<file path="src/rtl/wb_write_arbiter.sv">
// wb_write_arbiter: shares the register-file write port between write-back and a 2-deep debug FIFO.
// Optional WB_ARB_R0_GUARD_EN suppresses the write enable for destination register 0.
module wb_write_arbiter #(
    parameter int LEN = 32,
    parameter int NB_ADDRESS_REGISTROS = 5,
    parameter int MAX_WAIT = 4
) (
    input  logic                            i_clk,
    input  logic                            i_reset,
    input  logic [LEN-1:0]                  i_wb_write_data,
    input  logic [NB_ADDRESS_REGISTROS-1:0] i_wb_write_reg,
    input  logic                            i_wb_RegWrite,
    input  logic                            i_dbg_valid,
    input  logic [LEN-1:0]                  i_dbg_data,
    input  logic [NB_ADDRESS_REGISTROS-1:0] i_dbg_reg,
    output logic                            o_dbg_ready,
    output logic [LEN-1:0]                  o_write_data,
    output logic [NB_ADDRESS_REGISTROS-1:0] o_write_reg,
    output logic                            o_RegWrite,
    output logic                            o_stall
);
    typedef enum logic [1:0] {IDLE, PEND, FORCE} state_t;

    localparam logic [3:0] MAX_W = 4'(MAX_WAIT);

    state_t                          state, state_next;
    logic [LEN-1:0]                  fifo_data [2];
    logic [NB_ADDRESS_REGISTROS-1:0] fifo_reg  [2];
    logic [1:0]                      count, count_next;
    logic [3:0]                      wait_cnt, wait_next;
    logic                            push, pop, grant_wb, grant, reg_we;
    logic [LEN-1:0]                  grant_data;
    logic [NB_ADDRESS_REGISTROS-1:0] grant_reg;

    assign o_dbg_ready = count != 2'd2;
    assign push        = i_dbg_valid && o_dbg_ready;

    always_comb begin
        pop        = state != IDLE && (state == FORCE || !i_wb_RegWrite);
        grant_wb   = state != FORCE && i_wb_RegWrite;
        grant      = pop || grant_wb;
        grant_data = pop ? fifo_data[0] : i_wb_write_data;
        grant_reg  = pop ? fifo_reg[0] : i_wb_write_reg;
        count_next = count + {1'b0, push} - {1'b0, pop};
        wait_next  = pop ? 4'd0 : (grant_wb && state != IDLE) ? wait_cnt + 4'd1 : wait_cnt;
        // an entry pushed while the last one pops keeps the FSM out of IDLE
        state_next = count_next == 2'd0 ? IDLE : wait_next >= MAX_W ? FORCE : PEND;
    end

`ifdef WB_ARB_R0_GUARD_EN
    assign reg_we = grant && grant_reg != '0;
`else
    assign reg_we = grant;
`endif

    always_ff @(posedge i_clk or negedge i_reset) begin
        if (!i_reset) begin
            state        <= IDLE;
            count        <= 2'd0;
            wait_cnt     <= 4'd0;
            o_write_data <= '0;
            o_write_reg  <= '0;
            o_RegWrite   <= 1'b0;
            o_stall      <= 1'b0;
        end else begin
            state      <= state_next;
            count      <= count_next;
            wait_cnt   <= wait_next;
            o_RegWrite <= reg_we;
            o_stall    <= state_next == FORCE;
            if (grant) begin
                o_write_data <= grant_data;
                o_write_reg  <= grant_reg;
            end
        end
    end

    // storage needs no reset: clearing count discards every entry
    always_ff @(posedge i_clk) begin
        if (pop) begin
            fifo_data[0] <= fifo_data[1];
            fifo_reg[0]  <= fifo_reg[1];
        end
        if (push) begin
            if (count == 2'd1 && !pop) begin
                fifo_data[1] <= i_dbg_data;
                fifo_reg[1]  <= i_dbg_reg;
            end else begin
                fifo_data[0] <= i_dbg_data;
                fifo_reg[0]  <= i_dbg_reg;
            end
        end
    end
endmodule

</file>
<file path="config.mk">
export PLATFORM = asap7
export DESIGN_NAME = wb_write_arbiter
export DESIGN_NICKNAME = d
export VERILOG_FILES = /design/src/rtl/wb_write_arbiter.sv
export SDC_FILE = /design/constraint.sdc
export NUM_CORES = 1
export LEC_CHECK = 0
export ABC_AREA = 1
export BUFFER_PORTS_ARGS = -buffer_cell BUFx3_ASAP7_75t_R
export CORE_MARGIN = 1
export CORE_UTILIZATION = 60
export CORNER = TC
export DETAILED_ROUTE_END_ITERATION = 10
export PLACE_DENSITY = 0.86
export SKIP_LAST_GASP = 1
export SLEW_MARGIN = 20
export SYNTH_ARGS = -nofsm -noshare
export SYNTH_HDL_FRONTEND = slang
export SYNTH_SLANG_ARGS = --single-unit
</file>
<file path="constraint.sdc">
# times in ps, capacitances in fF
create_clock -name i_clk -period 547 [get_ports i_clk]
set_clock_uncertainty 5 [all_clocks]
set_input_delay 0 -clock i_clk [delete_from_list [all_inputs] [get_ports i_clk]]
set_output_delay 0 -clock i_clk [all_outputs]
set_load 2 [all_outputs]
</file>
==> results of run 1 <==
power by group:
part / switching (W) / total (W) / internal (W)
Combinational: 0.000363 / 0.000791 / 0.000428
Clock: 0.000101 / 0.000273 / 0.000172
Sequential: 0.0000670 / 0.000554 / 0.000487
layout by cell type (no fill, tap or decap):
cell	n
AND2x2	41
INVx2	3
BUFx2	274
OR3x1	37
AOI21x1	9
DFFASRHQNx1	46
INVx3	1
BUFx4f	5
TIEHIx1	46
DFFHQNx1	74
NOR2x2	2
OA21x2	75
BUFx3	122
BUFx6f	1
NOR3x1	1
BUFx10	18
XOR2x2	3
AND3x1	38
INVx1	86
NOR2x1	46
OAI21x1	3
NAND2x1	46
BUFx4	1
AO21x1	75
NAND3x1	3
NAND2x2	2
per-stage QoR:
stage,utilization [%],hold WS (ps)
final,86.89,4.296
after global routing,86.89,0.5765
after CTS,82.07,-37.92
after detailed placement,68.95,22.00
after global placement,68.95,21.35
after floorplan,-,-26.16
area by class of cell:
class                           instances  area [sq um]  share of cell area [%]
Tie cell                               46         2.012                   1.702
Sequential cell                       120         39.02                   33.00
Clock inverter                          1       0.07290                 0.06167
Clock buffer                           31         4.870                   4.119
Timing Repair Buffer                  390         30.28                   25.62
Multi-Input combinational cell        381         35.52                   30.04
Tap cell                               86         2.508                   2.121
Inverter                               89         3.937                   3.330
logic make-up after synthesis:
logic type | Yosys count
AOI/OAI and AO/OA | 162
and+or+nand+nor | 216
xor gates and xnor gates | 3
DFF | 120
buffers and inverters | 129
other | 1
critical path: stages (launching register included):
cell,delay [ps]
DFFASRHQNx1,83
NAND2x1,33
NAND2x2,87
NAND2x1,26
INVx1,17
NAND2x1,12
BUFx6f,38
NAND2x1,39
OA21x2,28
BUFx2,19
path summary, 6_finish.rpt:
check                                 start               end  slack (ps)  depth (start not counted)
setup / recovery                   state[0]    fifo_reg[1][0]          96                          9
hold / removal                i_dbg_data[6]   fifo_data[1][6]           4                          6
setup reg to reg                   state[0]    fifo_reg[1][0]          96                          9
hold reg to reg            o_write_data[20]  o_write_data[20]          68                          2
max in group asynchronous           i_reset  o_write_data[21]         470                          5
min in group asynchronous           i_reset   o_write_data[7]          13                          5
metal layers:
metal / GRT usage, % / part of all wire, % / vias up
M1: - / - / 2797
M2: 26.01 / 33 / 3754
M3: 26.11 / 54 / 484
M4: 3.496 / 9.5 / 76
M5: 4.019 / 2.9 / 0
M6: 0 / 0 / 0
M7: 0 / 0 / -
synth_stat cells, types with 11 or more instances:
library cell / number
INVx1: 86
AO21x1: 75
OA21x2: 75
DFFHQNx1: 74
DFFASRHQNx1: 46
NAND2x1: 46
NOR2x1: 46
AND2x2: 41
AND3x1: 38
OR3x1: 37
BUFx2: 19
BUFx3: 11
repair_timing:
item,in CTS,in global routing
endpoints found under the hold margin,164,33
setup endpoints to repair,0,0
setup buffers,0,0
hold buffers,177,90
==> metrics.txt, run 1 <==
Worst Tran Pin Value 212.5 ps; worst rel slew slack around a third; endpoints failing hold 0; first-pass GRT wire length 3022 um; Core ar. 136.0 sq um; final setup vio count 0; die area between 150 and 200 sq um; Post-Synthesis Cells roughly 630; max FFs per register 64; #FFs+latches synth 120; Max Clk Rate 2.218 GHz; Hold WC Path Type input pin to register; pre-CTS setup slack roughly 150 ps; GRT overflow 0; synthesized cell area around 83 sq um; data arrival time of the worst path between 500 and 600 ps; Sink Count 120; top post-synthesis cells by area DFFHQNx1 26%, DFFASRHQNx1 21%, OA21x2 9.2%, AO21x1 7.9%, NAND2x1 4.9%; ratio of cells with drive above 1 in the final layout roughly half; Async SR Flop Fraction 38.33%; post-synthesis compound-gate area fraction 18.85%; post-DR wirelength/cell 1.789 um; H-tree depth 4; post-route setup TNS 0 ps; Final Cycle Share 82.41%; drt drc 0; Setup crit end kind register; placed instance area about 94 sq um; fill cell count 491; min Tclk post-route 450.8 ps; Max IR drop VDD around 0.0052 V; Starting Density 60.89%; Ports between 100 and 150; Layout area overhead 42.70%; setup ws final 96.19 ps; simple-gate area share of the yosys netlist 23.44%; Final #Nets between 1000 and 1500; pwr dens between 10000 and 15000 nW/um^2; Slew Viols, Final 0; largest area contributor in the netlist DFFHQNx1; Clock Path Buffers 2; Detailed Place HPWL a little over 1000 um; final WL 2047 um; fin cells 1144; top cell type's share of synthesized area 26.05%; RSZ-0062 raised after global routing no; Die Ht 13.75 um; latest clock arrival within the worst-skew pair 83 ps; yosys warns 1; top_reg_cell synth DFFHQNx1; CP Max Fanout 74; Core Rows 43; post-cts gate resize count 0; maximum number of pins on one net before global-route repair 75; Pleak 96.44 nW; Post-Place Cells 845; Cell variety after synth 24; GRT Resource Usage Total approximately an eighth; GP Congestion 0.5593; CTS Root Cell BUFx4; antenna-violating nets left 0; M4 WL post-DR 194 um; WL M3 between 1000 and 1500 um; CP Launch Type register; Vias/cell about 6.2; CP Class register to register; CTS buffer count 17; antenna cells 0; Pre-Repair DR Iteration Count 4; outcome finished clean; number of global-route vias before repair 6573; Final Power 0.001618 W; DR iter-0 viols between 100 and 150; sequential area share after synthesis 47.10%; IO buf count between 100 and 150; DRT M2 WL 680 um; largest family of logic cells by synthesized area simple AND/OR/NAND/NOR gates; Synth Area per Inst 0.1313 sq um; XOR/XNOR Fraction of Synth Area less than 1%; clk slew on worst S/H paths roughly 14 ps; Max-cap violations 0; Adder-Cell Fraction of Synth Area 0%; die width 13.75 um; Critical Path RT 611 ps; CTS tree built; Via Count 7111; final instance area 118.2 sq um
No activity file was read; power rests on OpenSTA's default activity.
==> run 2: changes to the inputs <==
--- a/config.mk
+++ b/config.mk
@@ -8,10 +8,10 @@
 export ABC_AREA = 1
 export BUFFER_PORTS_ARGS = -buffer_cell BUFx3_ASAP7_75t_R
 export CORE_MARGIN = 1
-export CORE_UTILIZATION = 60
+export CORE_UTILIZATION = 57
 export CORNER = TC
 export DETAILED_ROUTE_END_ITERATION = 10
-export PLACE_DENSITY = 0.86
+export PLACE_DENSITY = 0.82
 export SKIP_LAST_GASP = 1
 export SLEW_MARGIN = 20
 export SYNTH_ARGS = -nofsm -noshare
==> constraint.sdc (replaced) <==
# times in ps, capacitances in fF
create_clock -name i_clk -period 448 [get_ports i_clk]
set_clock_uncertainty 5 [all_clocks]
set_input_delay 0 -clock i_clk [delete_from_list [all_inputs] [get_ports i_clk]]
set_output_delay 0 -clock i_clk [all_outputs]
set_load 2 [all_outputs]
==> run 2 against run 1 <==
- largest power group unchanged
- die area is 4.5% higher
- clock power is 22% higher
- global-route usage is 0.67 points lower
- sequential power is 22% higher
- worst hold slack better by 0.86 ps
- worst setup slack worse by 30 ps
- count of clock-buffer cells in the layout stayed put
- core utilization is 3.5 points lower
==> metrics.txt, run 2 (synthesis results as in run 1) <==
outcome finished clean (unchanged); Worst Tran Pin Value 218.5 ps (was 212.5 ps); Die Ht 14.06 um (was 13.75 um); Clock Path Buffers 2 (unchanged); Core Rows 44 (was 43); Max IR drop VDD 0.005235 V (was 0.005242 V); Critical Path RT 512 ps (was 611 ps); worst rel slew slack 31.71% (was 33.60%); Layout area overhead 43.40% (was 42.70%); die area 197.5 sq um (was 189.1 sq um); Setup crit end kind register (unchanged); Post-CTS Setup Inserts 0 (unchanged); final setup vio count 0 (unchanged); Max Clk Rate 2.621 GHz (was 2.218 GHz); Hold WC Path Type input pin to register (unchanged); Via Count 7113 (was 7111); endpoints failing hold 0 (unchanged); ratio of cells with drive above 1 in the final layout 51.98% (was 51.80%); antenna cells 0 (unchanged); Final #Nets 1128 (was 1123); die width 14.06 um (was 13.75 um); IO buf count 117 (unchanged); DR iter-0 viols 123 (was 103); post-route setup TNS 0 ps (unchanged); Post-CTS Hold Buffers 177 (unchanged); M4 WL post-DR 216 um (was 194 um); CP Launch Type register (unchanged); Starting Density 58.17% (was 60.89%); pwr dens 16600 nW/um^2 (was 13690 nW/um^2); Ports 118 (unchanged); Pleak 97.37 nW (was 96.44 nW); setup ws final 66.51 ps (was 96.19 ps); maximum number of pins on one net before global-route repair 47 (was 75); Max-cap violations 0 (unchanged); number of global-route vias before repair 6573 (unchanged); Hold WS 5.155 ps (was 4.296 ps); Vias/cell 6.185 (was 6.216); CTS tree built (unchanged); H-tree depth 4 (unchanged); commonest non-fill, non-tap cells in the layout 273 x BUFx2, 124 x BUFx3, 86 x INVx1, 75 x AO21x1, 75 x OA21x2 (was 274 x BUFx2, 122 x BUFx3, 86 x INVx1, 75 x AO21x1, 75 x OA21x2); most common cell after layout, fill and taps aside BUFx2 (unchanged); Pre-Repair DR Iteration Count 4 (unchanged); WL M3 1045 um (was 1112 um); pre-CTS setup slack 105.5 ps (was 152.1 ps); Sink Count 120 (unchanged); DRT M2 WL 634 um (was 680 um); post-cts gate resize count 0 (unchanged); Core ar. 142.4 sq um (was 136.0 sq um); Post-Place Cells 851 (was 845); data arrival time of the worst path 446 ps (was 515 ps); max FFs per register 64 (unchanged); Final Power 0.001972 W (was 0.001618 W); CP Class register to register (unchanged); CTS buffer count 17 (unchanged); post-DR wirelength/cell 1.715 um (was 1.789 um); antenna-violating nets left 0 (unchanged); Final Cycle Share 85.15% (was 82.41%); Detailed Place HPWL 1101 um (was 1032 um); CTS Root Cell BUFx4 (unchanged); GP Congestion 0.5805 (was 0.5593); latest clock arrival within the worst-skew pair 83 ps (about the same); first-pass GRT wire length 2937 um (was 3022 um); final WL 1972 um (was 2047 um); GRT Resource Usage Total 11.57% (was 12.25%); RSZ-0062 raised after global routing no (unchanged); CP Max Fanout 46 (was 74); Slew Viols, Final 0 (unchanged); GRT overflow 0 (unchanged); fin cells 1150 (was 1144); min Tclk post-route 381.5 ps (was 450.8 ps); drt drc 0 (unchanged); clk slew on worst S/H paths 14 ps (about the same)
==> run 2: cell count changes in the layout (fill, tap and decap cells not counted), sizes merged <==
| cell | previous run | this run |
|---|---|---|
| BUF | 421 | 426 |
| INV | 90 | 89 |
==> run 2: cell type report <==
type                    instances  area (sq um)
fillers                       540         23.62
multi-input cells             381         35.52
flip-flops and latches        120         39.02
clock buffers                  31         4.928
well taps                      88         2.566
tie cells                      46         2.012
inverters                      89         3.937
repair buffers                395         30.82
==> run 2: power by group <==
group,switching (W),internal [W]
Clock,0.000121,0.000211
Combinational,0.000438,0.000528
Sequential,0.0000806,0.000594
==> run 2: worst paths after layout <==
check,from,end,slack [ps],cells past startpoint
max reg2reg,state[0],fifo_data[1][30],67,9
max,state[0],fifo_data[1][30],67,9
min reg2reg,o_write_data[10],o_write_data[10],68,2
min in group asynchronous,i_reset,o_write_data[10],15,5
max in group asynchronous,i_reset,o_write_data[25],372,5
min,i_dbg_data[5],fifo_data[1][5],5,6
==> run 2: per-stage QoR <==
step | util [%] | instance area, sq um
final | 83.42 | 118.8
after global routing | 83.42 | 118.8
after CTS | 78.76 | 112.2
after detailed placement | 66.24 | 94.33
after global placement | 66.24 | 94.33
after floorplan | - | 84.81
==> run 2: routing by layer <==
layer  global-route usage (%)  share of wire (%)  up-vias
M1                          -                  -     2806
M7                          0                  0        -
M6                          0                  0        0
M2                      23.69                 32     3705
M4                      3.804                 11       90
M3                      24.90                 53      512
M5                      4.013                3.9        0
==> run 2: critical path, cell delays in order (launching register included) <==
cell	delay (ps)
DFFASRHQNx1	85
NAND2x1	34
NAND2x2	51
NAND2x1	21
INVx1	15
NAND2x1	15
BUFx6f	30
NAND2x1	32
OA21x2	26
BUFx2	18
==> run 3: changes to the inputs <==
--- a/config.mk
+++ b/config.mk
@@ -12,6 +12,7 @@
 export CORNER = TC
 export DETAILED_ROUTE_END_ITERATION = 10
 export PLACE_DENSITY = 0.82
+export RECOVER_POWER = 50
 export SKIP_LAST_GASP = 1
 export SLEW_MARGIN = 20
 export SYNTH_ARGS = -nofsm -noshare
==> run 3 against run 2 <==
- maximum frequency down 4.2%
- global-route usage stayed put
- non-clock buffer count stayed put
==> metrics.txt, run 3 (synthesis results as in run 1) <==
outcome finished clean (unchanged); Max IR drop VDD 0.005220 V (was 0.005235 V); Int Pwr 0.001313 W (was 0.001333 W); antenna cells 0 (unchanged); Final Cycle Share 88.85% (was 85.15%); CP max-delay cell NOR2x1 (was DFFASRHQNx1); Setup crit end kind register (unchanged); Layout area overhead 42.61% (was 43.40%); GP Congestion 0.5805 (unchanged); Switching Power 0.0006365 W (was 0.0006387 W); slowest stage delay, CP 98 ps (was 85 ps); DR iter-0 viols 123 (unchanged); CP cell instances NOR2x2 -> NOR2x1 -> BUFx3 -> NAND3x1 -> NAND2x1 -> XOR2x2 -> AOI21x1 (was NAND2x1 -> NAND2x2 -> NAND2x1 -> INVx1 -> NAND2x1 -> BUFx6f -> NAND2x1 -> OA21x2 -> BUFx2); Core ar. 142.4 sq um (unchanged); ratio of cells with drive above 1 in the final layout 51.88% (was 51.98%); Slew Viols, Final 0 (unchanged); pwr dens 16510 nW/um^2 (was 16600 nW/um^2); M4 WL post-DR 216 um (unchanged); CTS Root Cell BUFx4 (unchanged); RR Startpoint state[0] (unchanged); Hold WC Path Type input pin to register (unchanged); Vias/cell 6.202 (was 6.185); final setup vio count 0 (unchanged); Clock Path Buffers 2 (unchanged); latest clock arrival within the worst-skew pair 83 ps (about the same); Setup crit start state[0] (unchanged); CP Class register to register (unchanged); commonest non-fill, non-tap cells in the layout 314 x BUFx2, 86 x INVx1, 83 x BUFx3, 75 x AO21x1, 75 x OA21x2 (was 273 x BUFx2, 124 x BUFx3, 86 x INVx1, 75 x AO21x1, 75 x OA21x2); clk slew on worst S/H paths 14 ps (about the same); clock power share 17.0% (was 16.8%); most common cell after layout, fill and taps aside BUFx2 (unchanged); Die Ht 14.06 um (unchanged); CP Launch Type register (unchanged); post-DR wirelength/cell 1.716 um (was 1.715 um); max FFs per register 64 (unchanged); worst reg2reg endpoint o_stall (was fifo_data[1][30]); Worst Tran Pin Value 216.8 ps (was 218.5 ps); number of cells on the critical path 7 (was 9); critical path buffer and inverter count 1 (was 3); data arrival time of the worst path 455 ps (was 446 ps); first-pass GRT wire length 2937 um (unchanged); GRT Resource Usage Total 11.57% (unchanged); antenna-violating nets left 0 (unchanged); post-route setup TNS 0 ps (unchanged); Post-CTS Hold Buffers 177 (unchanged); drt drc 0 (unchanged); CTS tree built (unchanged); fin cells 1150 (unchanged); die area 197.5 sq um (unchanged); final WL 1973 um (was 1972 um); CP Max Fanout 25 (was 46); M3 usage 24.90% (unchanged); GR Util M4 3.804% (unchanged); Worst Setup EP o_stall (was fifo_data[1][30]); worst rel slew slack 32.25% (was 31.71%); Sink Count 120 (unchanged); IO buf count 117 (unchanged); GRT overflow 0 (unchanged); reg-to-reg slack, setup 50 ps (was 67 ps); CTS buffer count 17 (unchanged); Worst R2R Path Depth 7 (was 9); Post-Place Cells 851 (unchanged); maximum number of pins on one net before global-route repair 47 (unchanged); Detailed Place HPWL 1101 um (unchanged); Pre-Repair DR Iteration Count 4 (unchanged); RSZ-0062 raised after global routing no (unchanged); Critical Path RT 505 ps (was 512 ps); WL M3 1045 um (unchanged); crit-path leading delay family simple AND/OR/NAND/NOR gates (unchanged); endpoints failing hold 0 (unchanged); Pleak 95.86 nW (was 97.37 nW); sw frac 32.64% (was 32.39%); number of global-route vias before repair 6573 (unchanged); die width 14.06 um (unchanged); post-cts gate resize count 0 (unchanged); Core Rows 44 (unchanged); Max-cap violations 0 (unchanged); Max Clk Rate 2.512 GHz (was 2.621 GHz); Final #Nets 1128 (unchanged); M2 usage 23.69% (unchanged); H-tree depth 4 (unchanged); Post-CTS Setup Inserts 0 (unchanged); Ports 118 (unchanged); sequential cell fraction of total power 34.6% (was 34.2%); logic gate share of total power 48.4% (was 48.9%); Via Count 7132 (was 7113); Starting Density 58.17% (unchanged); min Tclk post-route 398.1 ps (was 381.5 ps); most used routing layer M3 (unchanged); DRT M2 WL 637 um (was 634 um)
==> run 3: cell types whose count changed in the layout (fill, tap and decap cells not counted) <==
cell    before  now
BUFx3      124   83
NOR2x1      46   47
NOR2x2       2    1
BUFx2      273  314
==> run 3: area by class of cell <==
cell class	count	area, sq um
tie	46	2.012
inverter	89	3.937
tap	88	2.566
clock buffer	31	4.928
sequential	120	39.02
fill	572	24.28
multi-input combinational	381	35.46
timing repair buffer	395	30.22
==> run 3: metrics by stage <==
step	setup WS [ps]	power, W	area (sq um)	utilization, %	hold WS (ps)
floorplan	164.2	0.001382	84.81	-	-26.16
global placement	115.1	0.001491	94.33	66.24	21.55
detailed placement	105.5	0.001506	94.33	66.24	22.03
CTS	97.53	0.001915	112.2	78.76	-38.28
global route	35.31	0.002010	118.1	82.95	0.7151
finish	49.94	0.001950	118.1	82.95	5.238
==> run 3: worst min-delay path by stage <==
stage	start	slack, ps	cells past startpoint	endpoint
floorplan	i_reset	-26	0	count[0]
global placement	i_reset	22	1	o_write_data[10]
detailed placement	i_dbg_reg[3]	22	2	fifo_reg[1][3]
CTS	i_wb_write_data[13]	-38	4	o_write_data[13]
global route	i_dbg_data[16]	0.7	6	fifo_data[1][16]
finish	i_dbg_data[5]	5	6	fifo_data[1][5]
==> run 3: power by group through the flow <==
stage	sequential (W)	clock, W	combinational (W)
floorplan	0.000673	0	0.000709
global placement	0.000679	0	0.000812
detailed placement	0.000682	0	0.000824
CTS	0.000673	0.000333	0.000909
global route	0.000682	0.000345	0.000983
finish	0.000675	0.000332	0.000943
==> run 3: worst register-to-register path, stage by stage, from the launching register on <==
cell	delay, ps
DFFASRHQNx1	85
NOR2x2	36
NOR2x1	98
BUFx3	65
NAND3x1	26
NAND2x1	15
XOR2x2	33
AOI21x1	13
==> run 3: routing by layer <==
layer / vias up / share of wire [%]
M7: - / 0
M6: 0 / 0.051
M5: 3 / 3.6
M4: 87 / 11
M3: 538 / 53
M2: 3698 / 32
M1: 2806 / -
